File: src/rtl/pipeline_hazard_ctrl.sv
// Stall/flush sequencer for the 5-stage core: arbitrates dmem wait, mul/div,
// redirect, load-use and imem wait into per-register enable/flush controls.
module pipeline_hazard_ctrl #(
   parameter int REDIRECT_BUBBLES = 1,
   parameter int CNT_W            = 32
) (
   input  logic             clk,
   input  logic             reset,
   input  logic [4:0]       d_rs1,
   input  logic [4:0]       d_rs2,
   input  logic             d_uses_rs1,
   input  logic             d_uses_rs2,
   input  logic [4:0]       e_rd,
   input  logic             e_is_load,
   input  logic             e_reg_write,
   input  logic             e_redirect,
   input  logic             e_muldiv_start,
   input  logic             muldiv_done,
   input  logic             m_mem_req,
   input  logic             dmem_ready,
   input  logic             imem_ready,
   output logic             pc_enable,
   output logic             if_id_enable,
   output logic             if_id_flush,
   output logic             id_ex_enable,
   output logic             id_ex_flush,
   output logic             ex_mem_enable,
   output logic             ex_mem_flush,
   output logic [CNT_W-1:0] stall_count,
   output logic [CNT_W-1:0] flush_count
);

   typedef enum logic [1:0] {RUN, MULDIV, DMEM_WAIT, REFILL} state_t;

   localparam logic [2:0]       BUB_LOAD = 3'(REDIRECT_BUBBLES);
   localparam logic [CNT_W-1:0] CNT_ONE  = CNT_W'(1);

   state_t     state, state_nxt;
   logic [2:0] bub_cnt, bub_nxt;
   logic       dmem_stall;
   logic       load_use;
   logic       redirect_acc;

   function automatic logic [CNT_W-1:0] sat_inc(input logic [CNT_W-1:0] v, input logic en);
      if (en && (v != '1))
         return v + CNT_ONE;
      return v;
   endfunction

   assign dmem_stall = m_mem_req && !dmem_ready;
   assign load_use   = e_is_load && e_reg_write && (e_rd != 5'd0) &&
                       ((d_uses_rs1 && (d_rs1 == e_rd)) || (d_uses_rs2 && (d_rs2 == e_rd)));

   // A flushed register always has its enable dropped, so no register sees both.
   always_comb begin
      pc_enable     = 1'b1;
      if_id_enable  = 1'b1;
      if_id_flush   = 1'b0;
      id_ex_enable  = 1'b1;
      id_ex_flush   = 1'b0;
      ex_mem_enable = 1'b1;
      ex_mem_flush  = 1'b0;
      state_nxt     = state;
      bub_nxt       = bub_cnt;
      redirect_acc  = 1'b0;

      case (state)
         RUN: begin
            if (dmem_stall) begin
               pc_enable     = 1'b0;
               if_id_enable  = 1'b0;
               id_ex_enable  = 1'b0;
               ex_mem_enable = 1'b0;
               state_nxt     = DMEM_WAIT;
            end else if (e_muldiv_start) begin
               pc_enable     = 1'b0;
               if_id_enable  = 1'b0;
               id_ex_enable  = 1'b0;
               ex_mem_enable = 1'b0;
               ex_mem_flush  = 1'b1;
               state_nxt     = MULDIV;
            end else if (e_redirect) begin
               redirect_acc = 1'b1;
               if_id_enable = 1'b0;
               if_id_flush  = 1'b1;
               id_ex_enable = 1'b0;
               id_ex_flush  = 1'b1;
               if (REDIRECT_BUBBLES > 0) begin
                  bub_nxt   = BUB_LOAD;
                  state_nxt = REFILL;
               end
            end else if (load_use) begin
               pc_enable    = 1'b0;
               if_id_enable = 1'b0;
               id_ex_enable = 1'b0;
               id_ex_flush  = 1'b1;
            end else if (!imem_ready) begin
               pc_enable    = 1'b0;
               if_id_enable = 1'b0;
               if_id_flush  = 1'b1;
            end
         end
         MULDIV: begin
            // done is only accepted once memory has released the pipeline
            if (dmem_stall) begin
               pc_enable     = 1'b0;
               if_id_enable  = 1'b0;
               id_ex_enable  = 1'b0;
               ex_mem_enable = 1'b0;
            end else if (muldiv_done) begin
               state_nxt = RUN;
            end else begin
               pc_enable     = 1'b0;
               if_id_enable  = 1'b0;
               id_ex_enable  = 1'b0;
               ex_mem_enable = 1'b0;
               ex_mem_flush  = 1'b1;
            end
         end
         DMEM_WAIT: begin
            if (!dmem_ready) begin
               pc_enable     = 1'b0;
               if_id_enable  = 1'b0;
               id_ex_enable  = 1'b0;
               ex_mem_enable = 1'b0;
            end else begin
               state_nxt = RUN;
            end
         end
         REFILL: begin
            if_id_enable = 1'b0;
            if_id_flush  = 1'b1;
            if (dmem_stall) begin
               pc_enable     = 1'b0;
               id_ex_enable  = 1'b0;
               ex_mem_enable = 1'b0;
            end else if (e_muldiv_start) begin
               pc_enable     = 1'b0;
               id_ex_enable  = 1'b0;
               ex_mem_enable = 1'b0;
               ex_mem_flush  = 1'b1;
               state_nxt     = MULDIV;
            end else if (e_redirect) begin
               redirect_acc = 1'b1;
               id_ex_enable = 1'b0;
               id_ex_flush  = 1'b1;
               bub_nxt      = BUB_LOAD;
            end else begin
               pc_enable = imem_ready;
               if (imem_ready) begin
                  bub_nxt = bub_cnt - 3'd1;
                  if ((bub_cnt == 3'd1) || (bub_cnt == 3'd0))
                     state_nxt = RUN;
               end
            end
         end
         default: state_nxt = RUN;
      endcase

      if (reset) begin
         pc_enable     = 1'b0;
         if_id_enable  = 1'b0;
         if_id_flush   = 1'b1;
         id_ex_enable  = 1'b0;
         id_ex_flush   = 1'b1;
         ex_mem_enable = 1'b0;
         ex_mem_flush  = 1'b1;
      end
   end

   always_ff @(posedge clk or posedge reset) begin
      if (reset) begin
         state       <= RUN;
         bub_cnt     <= 3'd0;
         stall_count <= '0;
         flush_count <= '0;
      end else begin
         state       <= state_nxt;
         bub_cnt     <= bub_nxt;
         stall_count <= sat_inc(stall_count, !pc_enable);
         flush_count <= sat_inc(flush_count, redirect_acc);
      end
   end

endmodule

File: config.mk
export PLATFORM = ihp-sg13g2
export DESIGN_NAME = pipeline_hazard_ctrl
export DESIGN_NICKNAME = d
export VERILOG_FILES = /design/src/rtl/pipeline_hazard_ctrl.sv
export SDC_FILE = /design/constraint.sdc
export NUM_CORES = 1
export LEC_CHECK = 0
export BUFFER_PORTS_ARGS = -buffer_cell sg13g2_buf_2
export CAP_MARGIN = 20
export CORE_ASPECT_RATIO = 1.1
export CORE_MARGIN = 30
export CORE_UTILIZATION = 40
export DETAILED_ROUTE_END_ITERATION = 16
export HOLD_SLACK_MARGIN = 0.12
export MAX_ROUTING_LAYER = Metal4
export SLEW_MARGIN = 15
export SYNTH_ARGS = -nofsm -noshare
export SYNTH_HDL_FRONTEND = slang
export SYNTH_SLANG_ARGS = --single-unit
File: constraint.sdc
create_clock -name clk -period 2.41 [get_ports clk]
set_clock_uncertainty 0.15 [all_clocks]
set_input_delay 0.482 -clock clk [delete_from_list [all_inputs] [get_ports clk]]
set_output_delay 0.482 -clock clk [all_outputs]
set_load 0.01 [all_outputs]
File: ihp-sg13g2_excerpts/config.mk
# From ihp-sg13g2/config.mk (excerpt)
# The design's config.mk overrides what is set with ?=.
export DONT_USE_CELLS += \
sg13g2_lgcp_1 \
sg13g2_sighold \
sg13g2_slgcp_1 \
sg13g2_dfrbp_2
export CORE_MARGIN ?= 17.5
export PLACE_DENSITY ?= 0.65
export MIN_ROUTING_LAYER    ?= Metal2
export MAX_ROUTING_LAYER    ?= Metal5
File: ihp-sg13g2_excerpts/tech.lef
# From ihp-sg13g2/lef/sg13g2_tech.lef (excerpt)
LAYER Metal2
  TYPE ROUTING ;
  DIRECTION VERTICAL ;
  PITCH 0.48 ;
  WIDTH 0.20 ;
END Metal2
LAYER Metal3
  TYPE ROUTING ;
  DIRECTION HORIZONTAL ;
  PITCH 0.42 ;
  WIDTH 0.20 ;
END Metal3
LAYER Metal4
  TYPE ROUTING ;
  DIRECTION VERTICAL ;
  PITCH 0.48 ;
  WIDTH 0.20 ;
END Metal4
LAYER Metal5
  TYPE ROUTING ;
  DIRECTION HORIZONTAL ;
  PITCH 0.42 ;
  WIDTH 0.20 ;
END Metal5
# From ihp-sg13g2/lef/sg13g2_stdcell.lef (excerpt)
SITE CoreSite
  CLASS CORE ;
  SIZE 0.48 BY 3.78 ;
END CoreSite
File: ihp-sg13g2_excerpts/setRC.tcl
# From ihp-sg13g2/setRC.tcl (excerpt)
# kohm/um and pF/um, for estimates until the routed wires are extracted.
set_layer_rc -layer Metal2 -resistance 2.53519E-03 -capacitance 1.69121E-04
set_layer_rc -layer Metal3 -resistance 1.54329E-03 -capacitance 1.82832E-04
set_layer_rc -layer Metal4 -resistance 6.31424E-04 -capacitance 1.66454E-04
set_layer_rc -layer Metal5 -resistance 6.84051E-04 -capacitance 8.57431E-05
set_wire_rc -signal -resistance 2.07259E-03 -capacitance 1.73072E-04
set_wire_rc -clock -resistance 2.48603E-03 -capacitance 1.44812E-04
File: ihp-sg13g2_excerpts/cells.lib
/* Parts of the Liberty data used for synthesis and timing (excerpt, values as in the source).
   Cells: for some kinds of gate, the type with the most total area after synthesis of run 1. It
   also covers part of the worst setup path after layout of run 1. Some of that path's arcs have
   their delay table, in full. Where several tables fit an arc's edges, the slowest sets its delay;
   tables that set no delay on this path are left out. Everything else is left out. */
/* ihp-sg13g2/lib/sg13g2_stdcell_typ_1p20V_25C.lib */
library (sg13g2_stdcell_typ_1p20V_25C) {
  delay_model : table_lookup;
  capacitive_load_unit (1,pf);
  leakage_power_unit : "1pW";
  time_unit : "1ns";
  voltage_unit : "1V";
  nom_temperature : 25;
  nom_voltage : 1.2;
  operating_conditions (sg13g2_stdcell_typ_1p20V_25C) {
    process : 1;
    temperature : 25;
    voltage : 1.2;
  }
  lu_table_template (TIMING_DELAY_7x7ds1) {
    variable_1 : input_net_transition;
    variable_2 : total_output_net_capacitance;
  }
  cell (sg13g2_a221oi_1) {
    area : 14.5152;
    cell_leakage_power : 157.856;
    pin (Y) {
      direction : "output";
      function : "!((A1*A2)+(B1*B2)+C1)";
      max_capacitance : 0.3;
    }
    pin (A1) {
      direction : "input";
      capacitance : 0.00296655;
    }
    pin (A2) {
      direction : "input";
      capacitance : 0.00300247;
    }
    pin (B1) {
      direction : "input";
      capacitance : 0.00292453;
    }
    pin (B2) {
      direction : "input";
      capacitance : 0.00302059;
    }
    pin (C1) {
      direction : "input";
      capacitance : 0.0028559;
    }
  }
  cell (sg13g2_a22oi_1) {
    area : 10.8486;
    pin (Y) {
      direction : "output";
      function : "!((A1*A2)+(B1*B2))";
      max_capacitance : 0.3;
      timing () {
        related_pin : "A1";
        timing_sense : negative_unate;
        timing_type : combinational;
        when : "(A2 * B1)";
        cell_fall (TIMING_DELAY_7x7ds1) {
          index_1 ("0.0186, 0.0966, 0.174, 0.3294, 0.6408, 1.263, 2.5074");
          index_2 ("0.001, 0.0234, 0.039, 0.0648, 0.108, 0.18, 0.3");
          values ( \
            "0.0444888, 0.13967, 0.203851, 0.309468, 0.486088, 0.779738, 1.26916", \
            "0.0760862, 0.181709, 0.246306, 0.351995, 0.528418, 0.822452, 1.31172", \
            "0.0964667, 0.219119, 0.286968, 0.394017, 0.570446, 0.864198, 1.35382", \
            "0.125164, 0.278817, 0.357611, 0.473245, 0.653671, 0.947439, 1.43627", \
            "0.165257, 0.368365, 0.467166, 0.605635, 0.80794, 1.11461, 1.60538", \
            "0.218782, 0.495993, 0.626001, 0.805434, 1.05386, 1.40935, 1.93562", \
            "0.289321, 0.667657, 0.847273, 1.08691, 1.41549, 1.86299, 2.49097" \
          );
        }
      }
    }
    pin (A1) {
      direction : "input";
      capacitance : 0.00310361;
    }
    pin (A2) {
      direction : "input";
      capacitance : 0.00309569;
    }
    pin (B1) {
      direction : "input";
      capacitance : 0.00303787;
    }
    pin (B2) {
      direction : "input";
      capacitance : 0.00301539;
    }
  }
  cell (sg13g2_and2_1) {
    area : 9.072;
    pin (X) {
      direction : "output";
      function : "(A*B)";
      max_capacitance : 0.3;
      timing () {
        related_pin : "B";
        timing_sense : positive_unate;
        timing_type : combinational;
        cell_fall (TIMING_DELAY_7x7ds1) {
          index_1 ("0.0186, 0.0966, 0.174, 0.3294, 0.6408, 1.263, 2.5074");
          index_2 ("0.001, 0.0234, 0.039, 0.0648, 0.108, 0.18, 0.3");
          values ( \
            "0.0614448, 0.117965, 0.153018, 0.210706, 0.306659, 0.466508, 0.732921", \
            "0.0973659, 0.155017, 0.190214, 0.247848, 0.344, 0.503835, 0.770086", \
            "0.120862, 0.179861, 0.215178, 0.272913, 0.36892, 0.528953, 0.795142", \
            "0.154212, 0.216689, 0.252002, 0.309939, 0.406068, 0.566132, 0.832455", \
            "0.199945, 0.269128, 0.304506, 0.362277, 0.458214, 0.618285, 0.88465", \
            "0.256306, 0.336777, 0.373573, 0.431159, 0.526749, 0.68673, 0.952606", \
            "0.325908, 0.424188, 0.463893, 0.524454, 0.62005, 0.77953, 1.04597" \
          );
        }
      }
    }
    pin (A) {
      direction : "input";
      capacitance : 0.00254256;
    }
    pin (B) {
      direction : "input";
      capacitance : 0.00253612;
    }
  }
  cell (sg13g2_and3_1) {
    area : 12.7008;
    cell_leakage_power : 146.662;
    pin (X) {
      direction : "output";
      function : "(A*B*C)";
      max_capacitance : 0.3;
    }
    pin (A) {
      direction : "input";
      capacitance : 0.00253572;
    }
    pin (B) {
      direction : "input";
      capacitance : 0.00251441;
    }
    pin (C) {
      direction : "input";
      capacitance : 0.00252248;
    }
  }
  cell (sg13g2_dfrbpq_1) {
    area : 48.9888;
    cell_leakage_power : 510.516;
    pin (Q) {
      direction : "output";
      function : "IQ";
      max_capacitance : 0.3;
    }
    pin (CLK) {
      direction : "input";
      capacitance : 0.00276968;
    }
    pin (D) {
      direction : "input";
      capacitance : 0.00141962;
    }
    pin (RESET_B) {
      direction : "input";
      capacitance : 0.00508666;
    }
    ff (IQ,IQN) {
      clear : "RESET_B'";
      clocked_on : "CLK";
      next_state : "D";
    }
  }
  cell (sg13g2_nand3_1) {
    area : 9.072;
    cell_leakage_power : 87.1848;
    pin (Y) {
      direction : "output";
      function : "!(A*B*C)";
      max_capacitance : 0.3;
    }
    pin (A) {
      direction : "input";
      capacitance : 0.00287977;
    }
    pin (B) {
      direction : "input";
      capacitance : 0.00300949;
    }
    pin (C) {
      direction : "input";
      capacitance : 0.00297917;
    }
  }
  cell (sg13g2_nor4_1) {
    area : 10.8864;
    pin (Y) {
      direction : "output";
      function : "!(A+B+C+D)";
      max_capacitance : 0.3;
      timing () {
        related_pin : "A";
        timing_sense : negative_unate;
        timing_type : combinational;
        cell_rise (TIMING_DELAY_7x7ds1) {
          index_1 ("0.0186, 0.0966, 0.174, 0.3294, 0.6408, 1.263, 2.5074");
          index_2 ("0.001, 0.0234, 0.039, 0.0648, 0.108, 0.18, 0.3");
          values ( \
            "0.11587, 0.382602, 0.56597, 0.868755, 1.37557, 2.22015, 3.62772", \
            "0.141161, 0.408673, 0.592505, 0.895954, 1.40331, 2.24826, 3.6561", \
            "0.158012, 0.427982, 0.612178, 0.915749, 1.42368, 2.26837, 3.67606", \
            "0.18102, 0.462158, 0.646941, 0.950795, 1.46273, 2.30383, 3.71338", \
            "0.208862, 0.519243, 0.710474, 1.01744, 1.52613, 2.37165, 3.78028", \
            "0.236476, 0.607658, 0.814623, 1.13724, 1.65633, 2.50466, 3.91235", \
            "0.267911, 0.735866, 0.97832, 1.33281, 1.88841, 2.76148, 4.1777" \
          );
        }
      }
    }
    pin (A) {
      direction : "input";
      capacitance : 0.00298675;
    }
    pin (B) {
      direction : "input";
      capacitance : 0.003003;
    }
    pin (C) {
      direction : "input";
      capacitance : 0.00297233;
    }
    pin (D) {
      direction : "input";
      capacitance : 0.00283259;
    }
  }
  cell (sg13g2_xor2_1) {
    area : 14.5152;
    cell_leakage_power : 184.817;
    pin (X) {
      direction : "output";
      function : "(A^B)";
      max_capacitance : 0.3;
    }
    pin (A) {
      direction : "input";
      capacitance : 0.00574527;
    }
    pin (B) {
      direction : "input";
      capacitance : 0.00513561;
    }
  }
}
==> Word level (Yosys, flattened, before mapping) <==
Cells that the tools add are included.
{ "totals": {"register_bits": 69, "inputBits": 27, "out_inout_bits": 71, "elab_cells": 125} }
{ "op_classes": {"add_sub_neg": 3, "eq_ne": 21, "n_mux": 78, "reduce_logical": 19} }
{ "ops": {"columns": ["cell", "n"], "rows": [
  ["$add A32 B1 Y32 const B", 2],
  ["$mux W32", 2],
  ["$ne A32 B32 Y1 const B", 2],
  ["$mux W1", 49],
  ["$mux W2", 11],
  ["$mux W3", 7],
  ["$ne A2 B2 Y1 const B", 8],
  ["$ne A3 B3 Y1 const B", 4],
  ["$pmux W1 S4", 3],
  ["$eq A5 B5 Y1", 2],
  ["$logic_and A1 B1 Y1", 8],
  ["$pmux W2 S4", 1],
  ["$reduce_and A8 Y1", 1],
  ["$reduce_and A7 Y1", 1],
  ["$pmux W1 S2", 3],
  ["$pmux W3 S2", 1],
  ["$reduce_bool A5 Y1", 1],
  ["$eq A2 B2 Y1 const B", 2],
  ["$ne A4 B4 Y1 const B", 1],
  ["$eq A3 B1 Y1 const B", 1],
  ["$logic_not A3 Y1", 1],
  ["$pmux W1 S3", 1],
  ["$sub A3 B1 Y3 const B", 1],
  ["$eq A2 B1 Y1 const B", 1],
  ["5 further kinds", 7]
]} }

==> Logic depth before layout (Yosys ltp) <==
Gate-level depths: netlist of run 1.
{ "logic_depth": {"depth_word": 13, "ltp_mapped": 10, "ltp_nobuf": 6} }

==> Worst setup path after synthesis of run 1 <==
Ideal clock, no wire load.
{ "synth_timing": {"kind": "input to output", "from": "input reset", "to": "output id_ex_flush", "arrival_ps": 1951, "t_required_ps": 1778, "slack_ps": -173, "cell_stages": 3, "n_path_buf": 1, "cell_sequence": "buf_1 > inv_1 > nand3_1"} }
{ "synth_between": {"elab_chain_cells": 1} }
{ "synth_rtl": {"columns": ["element", "line", "text"], "rows": [
  ["start: declaration", "8", "input logic reset,"],
  ["$mux W1", "160", "if (reset) begin"],
  ["end: declaration", "26", "output logic id_ex_flush,"]
]} }
Every way passes these cells.

==> Worst setup path after layout of run 1 <==
{ "layout_timing": {"from": "input e_rd[2]", "to": "output pc_enable"} }
{ "layout_between": {"elab_chain_cells": 10} }
{ "layout_rtl": {"columns": ["element", "line", "text"], "rows": [
  ["start: declaration", "13", "input logic [4:0] e_rd,"],
  ["$eq A5 B5 Y1", "52", "((d_uses_rs1 && (d_rs1 == e_rd)) || (d_uses_rs2 && (d_rs2 == e_rd)));"],
  ["$logic_and A1 B1 Y1", "52", null],
  ["$logic_or A1 B1 Y1", "52", null],
  ["$logic_and A1 B1 Y1 *", "51", "assign load_use = e_is_load && e_reg_write && (e_rd != 5'd0) &&"],
  ["$mux W1 *", "92", "end else if (load_use) begin"],
  ["$mux W1 *", "82", "end else if (e_redirect) begin"],
  ["$mux W1 *", "75", "end else if (e_muldiv_start) begin"],
  ["$mux W1 *", "69", "if (dmem_stall) begin"],
  ["$pmux W1 S4 *", "67", "case (state)"],
  ["$mux W1 *", "160", null],
  ["end: declaration", "22", "output logic pc_enable,"]
]} }
Mark *: on every way between the ends. The rest lies on a longest branch, timed or not.

==> Use of the excerpt's cells after synthesis of run 1 <==
{ "synth_cells_by_type": {"columns": ["cell", "n", "area_um2"], "rows": [
  ["dfrbpq_1", 69, 3380.2],
  ["xor2_1", 42, 609.6],
  ["a221oi_1", 26, 377.4],
  ["nand3_1", 26, 235.9],
  ["and3_1", 11, 139.7],
  ["and2_1", 13, 117.9],
  ["nor4_1", 6, 65.3],
  ["a22oi_1", 3, 32.5],
  ["other types (24)", 195, 1988.6],
  ["all cells", 391, 6947.2]
]} }

==> Worst setup path after layout of run 1, arc by arc <==
Extracted parasitics: loads include the wires, and delays are computed at the effective capacitance, not at the whole load.
{ "layout_launch": {"kind": "input to output", "input_arrival_ns": 0.4820} }
{ "layout_arcs": {"columns": ["cell", "pins", "edge_in_out", "input_wire_delay_ns", "in_slew_ns", "fanout", "output_load_pF", "arc_delay_ns"], "rows": [
  ["buf_2", "A->X", "fall->fall", 0.0001, 0.0002, 3, 0.0187, 0.0760],
  ["xor2_1", "A->X", "fall->fall", 0.0002, 0.0399, 1, 0.0052, 0.1073],
  ["nor4_1", "A->Y", "fall->rise", 0.0000, 0.0522, 1, 0.0042, 0.1644],
  ["a22oi_1", "A1->Y", "rise->fall", 0.0000, 0.1308, 3, 0.0098, 0.1293],
  ["or4_1", "C->X", "fall->fall", 0.0001, 0.0945, 7, 0.0373, 0.3149],
  ["and2_1", "B->X", "fall->fall", 0.0010, 0.1452, 1, 0.0035, 0.1186],
  ["buf_2", "A->X", "fall->fall", 0.0000, 0.0258, 1, 0.0185, 0.0877]
]} }
{ "layout_path_end": {"arrival_ns": 1.4820, "t_required_ns": 1.7780, "slack_ns": 0.2960} }

==> impl_metrics.tcl, run 1 <==
set metrics [dict create \
    unrepaired_setup_endpoints_after_global_routing "false" \
    max_slew_margin_pct 87.0 \
    global_route_wire_length_before_repair_mm 22.5 \
    placeableCoreArea_mm2 0.0170 \
    grt.overflow.total 0 \
    fp.dieH_um 198 \
    pins_over_their_fanout_limit 1 \
    n_fill_cell 999 \
    ys_warn_count 1 \
    whs_ps 134 \
    seqCellArea_mm2 0.00338 \
    via_count_of_the_first_global_routing_pass 3298 \
    avg_synthesized_cell_area_um2 17.8 \
    area.growth.synth_to_final_pct 19.9 \
    worst_path_most_repeated_cell "buf_2" \
    cts_buffer_depth 2 \
    initial_utilization_pct 40.8 \
    dieArea_mm2 0.0368 \
    violations "max-fanout violations" \
    count_of_routing_violations_after_the_opening_detailed_route_iteration 197 \
    worst_pin_slew_ps 327 \
    grt_resource_usage_total_pct 7.48 \
    synth_cell_types 32 \
    finish.instance_area_mm2 0.00833 \
    critical_path_peak_fanout 7 \
    syn_area_mm2 0.00695 \
    ir_drop_v 0.00371 \
    gp_congestion 0.719 \
    required_ps 1780 \
    ys_seq_elements 69 \
    cts.sink_count 69 \
    worstSetupStartpointType "input pin" \
    total_power_mw 3.35 \
    mappedNetlistNets 418 \
    routedWlPerCell_um 27.7 \
    min_path_type "register to register" \
    layout.cells.most_common_list "buf_2 (98), dfrbpq_1 (69), xor2_1 (42)" \
    maxSlewViolCount 0 \
    cts-htree-levels 4 \
    syn_inst 391 \
    finish.net_count 548 \
    crit_path_max_incr_delay_ps 310 \
    finalWirelength_mm 14.7 \
    vias_per_cell 6.06 \
    critical_path.top_delay_family "simple AND/OR/NAND/NOR gates" \
    row_count 36 \
    dominantRegCellSynth "dfrbpq_1" \
    cp_slowest_cell "or4_1" \
    ys_seq_area_share_pct 48.7 \
    cts_root_buffer "buf_4" \
    multiInputGateArea_mm2 0.00323 \
    fin_crit_sh_pct 87.7 \
    horizontal_die_dimension_um 186 \
    worstSetupPathType "input pin to output pin" \
    ioPinCount 98 \
    antenna_found_initial 0 \
    worst-endpoint-arrival_ps 1480 \
    clk_pin_slew_worst_paths_ps 30 \
    postCtsResizedCells 0 \
    num_vias 3211 \
    io_buffer_count 97 \
    outcome "complete, but fails checks" \
    totalNegativeSetupSlack_ps 0 \
    most_common_library_cell_in_the_layout_ignoring_fill_and_taps "buf_2" \
    maxClockFrequency_mhz 473 \
    critical_path.cell_chain "buf_2 > xor2_1 > nor4_1 > a22oi_1 > or4_1 > and2_1 > buf_2" \
    cellLeakagePower_nw 588 \
    postPlaceCellArea_mm2 0.00788 \
    fin_hold_viols 0 \
    finalCriticalPeriod_ps 2110 \
    drc 0 \
    clk_latency_ps 340 \
    max_cap_viol_count 0 \
    cts-buffers-inserted 17 \
    cts_tree "built" \
    worst_setup_path_end_kind "output pin" \
    power_density_mw_per_mm2 402 \
    finalSetupViolCount 0 \
    drive_above_1_share_pct 23.0 \
    grt_start_max_net_pins 17 \
    post-dp-hpwl_mm 11.9 \
    floorplan.tapcells 0 \
    dr.pass1.iters 4 \
    diodes 0 \
    critical_path_buf_inv_count 2 \
    post-cts-setup-buffer-count 0 \
    cts.hold.buffers_added 0 \
    setup.reg_to_reg.worst_slack_ps 510 \
    antenna_violating_nets_post_route 0 \
]
==> kinds of logic (layout without fill, tap and decap cells) <==
| logic type | Yosys count | in the layout | synth area share, % |
|---|---|---|---|
| compound gates | 57 | 57 | 9.90 |
| xor+xnor | 67 | 67 | 14.0 |
| buf+inv | 43 | 182 | 4.86 |
| flops | 69 | 69 | 48.7 |
| mux | 6 | 6 | 1.57 |
| simple gates | 149 | 149 | 21.0 |
==> flip-flops by register name, summed over array words and instances (netlist names) <==
| register | cells |
|---|---|
| flush_count | 32 |
| stall_count | 32 |
| bub_cnt | 3 |
| state | 2 |
==> routing by layer <==
layer	routed length (µm)	vias to the layer above	GRT usage, %
Metal4	114	0	0
Metal1	-	1719	-
Metal3	6470	31	8.50
Metal2	8090	1461	13.7
Metal5	0	-	-
==> layout make-up <==
| cell class | instances | share of cell area [%] |
|---|---|---|
| timing repair buffer | 137 | 14.1 |
| multi-input combinational | 279 | 38.8 |
| clock buffer | 17 | 4.71 |
| inverter | 17 | 1.13 |
| clock inverter | 11 | 0.719 |
| sequential | 69 | 40.6 |
==> worst paths after layout <==
kind / to / startpoint / cells after the start
hold / removal: stall_count[16] / stall_count[16] / 1
max in group asynchronous: stall_count[17] / reset / 5
hold reg to reg: stall_count[16] / stall_count[16] / 1
setup reg to reg: stall_count[1] / stall_count[1] / 7
setup / recovery: pc_enable / e_rd[2] / 7
min in group asynchronous: state[0] / reset / 2
==> metrics by stage <==
stage	instances	utilization, %	setup slack (ps)
after detailed placement	502	46.2	212
after CTS	530	48.9	279
final	530	48.9	296
after floorplan	391	-	395
after global routing	530	48.9	204
after global placement	501	46.2	313
==> synth_stat cells, types with 2 or more instances <==
cell / n / area share (%)
inv_1: 17 / 1.3
nor2_1: 8 / 0.84
a21oi_1: 13 / 1.7
a21o_1: 5 / 0.91
nand2_1: 27 / 2.8
xor2_1: 42 / 8.8
and2_1: 13 / 1.7
nand4_1: 20 / 3.1
nand3_1: 26 / 3.4
dfrbpq_1: 69 / 49
nor3_1: 8 / 1.0
buf_2: 11 / 1.4
buf_4: 5 / 1.0
a22oi_1: 3 / 0.47
nor2b_1: 3 / 0.39
buf_1: 10 / 1.0
a221oi_1: 26 / 5.4
and4_1: 5 / 1.0
nor2_2: 2 / 0.31
nand2b_1: 10 / 1.3
o21ai_1: 9 / 1.2
and3_1: 11 / 2.0
xnor2_1: 25 / 5.2
or4_1: 5 / 1.0
nor4_1: 6 / 0.94
mux2_1: 6 / 1.6
==> where the power goes <==
group / switching, mW / internal (mW)
clock network: 0.325 / 0.514
registers: 0.145 / 1.79
logic: 0.300 / 0.275
total: 0.769 / 2.58
(Power assumes the default switching activity.)
==> run 2: changes to the inputs <==
clock period = 2.3 ns   (was 2.41 ns; I/O delays follow)
==> run 2 against run 1 <==
Against the previous run:
- largest power group unchanged
- sequential share of layout area is 0.062 points higher
- clock power is 4.9% higher
- the flow still finishes with violations (max-fanout violations)
- die area stayed put
- critical endpoint unchanged
- core utilization is 0.074 points lower
- sequential power is 5% higher
- combinational power is 4.9% higher
==> impl_metrics.tcl, run 2 (same netlist as run 1, synthesis figures left out) <==
set metrics [dict create \
    multiInputGateArea_mm2 0.00323 \
    layout.cells.most_common_list "buf_2 (99), dfrbpq_1 (69), xor2_1 (42)" \
    ir_drop_v 0.00354 \
    floorplan.tapcells 0 \
    cts-buffers-inserted 17 \
    dr.pass1.iters 4 \
    drive_above_1_share_pct 23.3 \
    grt.overflow.total 0 \
    worst-endpoint-arrival_ps 1470 \
    fp.dieH_um 198 \
    postCtsResizedCells 0 \
    global_route_wire_length_before_repair_mm 22.5 \
    layout_top_registers "flush_count x32, stall_count x32, bub_cnt x3" \
    n_fill_cell 999 \
    min_path_type "register to register" \
    via_count_of_the_first_global_routing_pass 3363 \
    fin_hold_viols 0 \
    area.growth.synth_to_final_pct 19.7 \
    grt_resource_usage_total_pct 7.49 \
    critical_path_peak_fanout 7 \
    io_buffer_count 97 \
    power_density_mw_per_mm2 422 \
    min-delay-start "stall_count[16]" \
    critical_path.cell_chain "xnor2_1 > nand3_1 > nand2b_1 > a21oi_2 > and2_1 > buf_2" \
    reg2reg_to "stall_count[7]" \
    routedWlPerCell_um 27.7 \
    grt_start_max_net_pins 17 \
    cp_slowest_cell "dfrbpq_1" \
    cts.hold.buffers_added 0 \
    violations "max-fanout violations" \
    post-dp-hpwl_mm 11.7 \
    dieArea_mm2 0.0368 \
    holdPathStages 1 \
    row_count 36 \
    worstSetupPathType "register to output pin" \
    vias_per_cell 5.99 \
    crit_path_max_incr_delay_ps 230 \
    cts-htree-levels 4 \
    post-cts-setup-buffer-count 0 \
    totalNegativeSetupSlack_ps 0 \
    horizontal_die_dimension_um 186 \
    diodes 0 \
    maxClockFrequency_mhz 480 \
    gp_congestion 0.710 \
    max_slew_margin_pct 88.9 \
    clk_latency_ps 340 \
    reg2regPathDepth 7 \
    finalCriticalPeriod_ps 2080 \
    clk_pin_slew_worst_paths_ps 30 \
    whs_ps 136 \
    cts_tree "built" \
    cts_buffer_depth 2 \
    critical_path_buf_inv_count 1 \
    worstSetupStartpointType "register" \
    count_of_routing_violations_after_the_opening_detailed_route_iteration 198 \
    antenna_found_initial 0 \
    finalSetupViolCount 0 \
    cellLeakagePower_nw 587 \
    max_cap_viol_count 0 \
    placeableCoreArea_mm2 0.0170 \
    seqCellArea_mm2 0.00338 \
    final_core_utilization_pct 48.8 \
    finish.net_count 546 \
    finalWirelength_mm 14.6 \
    required_ps 1690 \
    fin_crit_sh_pct 90.5 \
    antenna_violating_nets_post_route 0 \
    drc 0 \
    unrepaired_setup_endpoints_after_global_routing "false" \
    maxSlewViolCount 0 \
    num_vias 3161 \
    initial_utilization_pct 40.8 \
    cts.sink_count 69 \
    pins_over_their_fanout_limit 1 \
    critical_path.top_delay_family "simple AND/OR/NAND/NOR gates" \
    cts_root_buffer "buf_4" \
    outcome "complete, but fails checks" \
    reg2reg_from "stall_count[2]" \
    most_common_library_cell_in_the_layout_ignoring_fill_and_taps "buf_2" \
    timing.hold.worst_endpoint "stall_count[16]" \
    ioPinCount 98 \
    setup.reg_to_reg.worst_slack_ps 400 \
    worst_pin_slew_ps 279 \
    worst_setup_path_end_kind "output pin" \
    total_power_mw 3.51 \
]
[run 2: per-stage QoR]
step / cell area, µm² / cells / setup slack [ps]
final: 8320 / 528 / 218
after global routing: 8320 / 528 / 56.4
after CTS: 8320 / 528 / 198
after detailed placement: 7860 / 500 / 198
after global placement: 7860 / 500 / 249
after floorplan: 6950 / 391 / 329
[run 2: worst max-delay path by stage]
stage | startpoint | to | slack (ps) | cells past startpoint
2_1_floorplan | reset | id_ex_flush | 330 | 3
3_3_place_gp | e_rd[2] | stall_count[4] | 250 | 9
3_5_place_dp | e_rd[2] | stall_count[7] | 200 | 9
4_1_cts | state[1] | pc_enable | 200 | 6
5_1_grt | state[1] | pc_enable | 60 | 6
6_report | state[1] | pc_enable | 220 | 6
[run 2: layer usage]
layer	up-vias	share of wire, %	track usage, %	wire (µm)
Metal2	1415	56	14.0	8160
Metal1	1719	-	-	-
Metal4	0	0.75	0	109
Metal3	27	43	8.26	6340
Metal5	-	0	-	0
[run 2: where the power goes]
part	total [mW]	switching, mW	internal (mW)
logic	0.603	0.314	0.289
clock network	0.880	0.341	0.538
registers	2.03	0.153	1.87
[run 2: final cells by class]
| type | instances | share of cell area [%] |
|---|---|---|
| multi-input cells | 279 | 38.8 |
| flip-flops and latches | 69 | 40.7 |
| repair buffers | 135 | 13.9 |
| clock inverters | 11 | 0.720 |
| inverters | 17 | 1.13 |
| clock buffers | 17 | 4.71 |
==> run 3: changes to the inputs <==
CORE_UTILIZATION = 25   (was 40)
==> run 3 against run 2 <==
Against the previous run:
- the run still ends with max-fanout violations unresolved
- total power grew 18%
- fmax decreased by 0.48%
- worst setup slack lost 10 ps
- highest routed layer unchanged
- non-clock buffer count increased by 1
- sequential power about the same
- wire length up 8.4%
- flip-flop and latch count is the same
- hold slack worse by 2.2 ps
- clock power grew 70%
==> impl_metrics.tcl, run 3 (same netlist as run 1, synthesis figures left out) <==
set metrics [dict create \
    critical_path.cell_chain "buf_2 > xor2_1 > nor4_1 > a22oi_1 > or4_1 > and2_1 > buf_2" \
    dr.pass1.iters 4 \
    post-cts-setup-buffer-count 0 \
    worst_setup_path_end_kind "output pin" \
    drc 0 \
    maxSlewViolCount 0 \
    cellLeakagePower_nw 1230 \
    post-dp-hpwl_mm 12.8 \
    outcome "complete, but fails checks" \
    worstSetupStartpointType "input pin" \
    global_route_wire_length_before_repair_mm 23.8 \
    required_ps 1690 \
    worstSetupPathType "input pin to output pin" \
    seqCellArea_mm2 0.00338 \
    area.growth.synth_to_final_pct 24.9 \
    max_slew_margin_pct 89.0 \
    diodes 0 \
    cts.sink_count 69 \
    clk_pin_slew_worst_paths_ps 30 \
    maxClockFrequency_mhz 478 \
    violations "max-fanout violations" \
    multiInputGateArea_mm2 0.00323 \
    layout_top_registers "flush_count x32, stall_count x32, bub_cnt x3" \
    crit_path_max_incr_delay_ps 320 \
    fin_hold_viols 0 \
    num_vias 3249 \
    critical_path_peak_fanout 7 \
    antenna_violating_nets_post_route 0 \
    finalWirelength_mm 15.8 \
    totalNegativeSetupSlack_ps 0 \
    unrepaired_setup_endpoints_after_global_routing "false" \
    gp_congestion 0.706 \
    fp.dieH_um 235 \
    cts_root_buffer "buf_8" \
    most_common_library_cell_in_the_layout_ignoring_fill_and_taps "buf_2" \
    ir_drop_v 0.00414 \
    power_density_mw_per_mm2 477 \
    cts.hold.buffers_added 0 \
    row_count 46 \
    count_of_routing_violations_after_the_opening_detailed_route_iteration 206 \
    layout.cells.most_common_list "buf_2 (97), dfrbpq_1 (69), xor2_1 (42)" \
    dieArea_mm2 0.0514 \
    finalCriticalPeriod_ps 2090 \
    initial_utilization_pct 25.2 \
    cts_tree "built" \
    pins_over_their_fanout_limit 1 \
    fin_crit_sh_pct 91.0 \
    min_path_type "register to register" \
    via_count_of_the_first_global_routing_pass 3426 \
    postCtsResizedCells 0 \
    cts-buffers-inserted 17 \
    clk_latency_ps 300 \
    worst_path_most_repeated_cell "buf_2" \
    max_cap_viol_count 0 \
    floorplan.tapcells 0 \
    placeableCoreArea_mm2 0.0275 \
    cts-htree-levels 4 \
    cts_buffer_depth 2 \
    vias_per_cell 6.14 \
    worst-endpoint-arrival_ps 1480 \
    drive_above_1_share_pct 22.9 \
    setup.reg_to_reg.worst_slack_ps 460 \
    worst_pin_slew_ps 276 \
    grt.overflow.total 0 \
    horizontal_die_dimension_um 219 \
    routedWlPerCell_um 29.9 \
    antenna_found_initial 0 \
    finish.net_count 547 \
    grt_resource_usage_total_pct 5.74 \
    finalSetupViolCount 0 \
    grt_start_max_net_pins 17 \
    ioPinCount 98 \
    whs_ps 134 \
    n_fill_cell 1809 \
    cp_slowest_cell "or4_1" \
    io_buffer_count 97 \
    total_power_mw 4.14 \
]
run 3: worst max-delay path, delay by kind of cell:
family | cells | cell delay, ps
AOI/OAI and AO/OA | 1 | 140
xor gates and xnor gates | 1 | 110
buffers and inverters | 2 | 160
and+or+nand+nor | 3 | 610
run 3: metal layers:
metal   vias up  track usage, %  wire [µm]
Metal1     1718               -          -
Metal4        0               0        253
Metal5        -               -          0
Metal2     1472            10.4       8480
Metal3       59            6.59       7100
run 3: cell type report:
cell class                 instances  share of cell area [%]
clock buffer                      17                    8.64
clock inverter                    11                   0.690
inverter                          17                    1.09
multi-input combinational        279                    37.2
sequential                        69                    39.0
timing repair buffer             136                    13.4
run 3: path summary, 6_finish.rpt:
kind                            startpoint         endpoint  cells after the start
max                                e_rd[2]        pc_enable                      7
min                        stall_count[16]  stall_count[16]                      1
max reg2reg                 stall_count[1]   stall_count[9]                      7
min reg2reg                stall_count[16]  stall_count[16]                      1
max in group asynchronous            reset  flush_count[10]                      5
min in group asynchronous            reset  stall_count[31]                      2
run 3: where the power goes:
part	switching, mW	internal (mW)
Sequential	0.149	1.88
Clock	0.449	1.05
Combinational	0.326	0.286
run 3: through the flow:
step | setup slack, ps | util (%) | instances | instance area, µm²
final | 208 | 31.5 | 529 | 8680
after global routing | 118 | 31.5 | 529 | 8680
after CTS | 190 | 31.5 | 529 | 8680
after detailed placement | 188 | 28.6 | 501 | 7870
after global placement | 215 | 28.6 | 501 | 7870
after floorplan | 329 | - | 391 | 6950
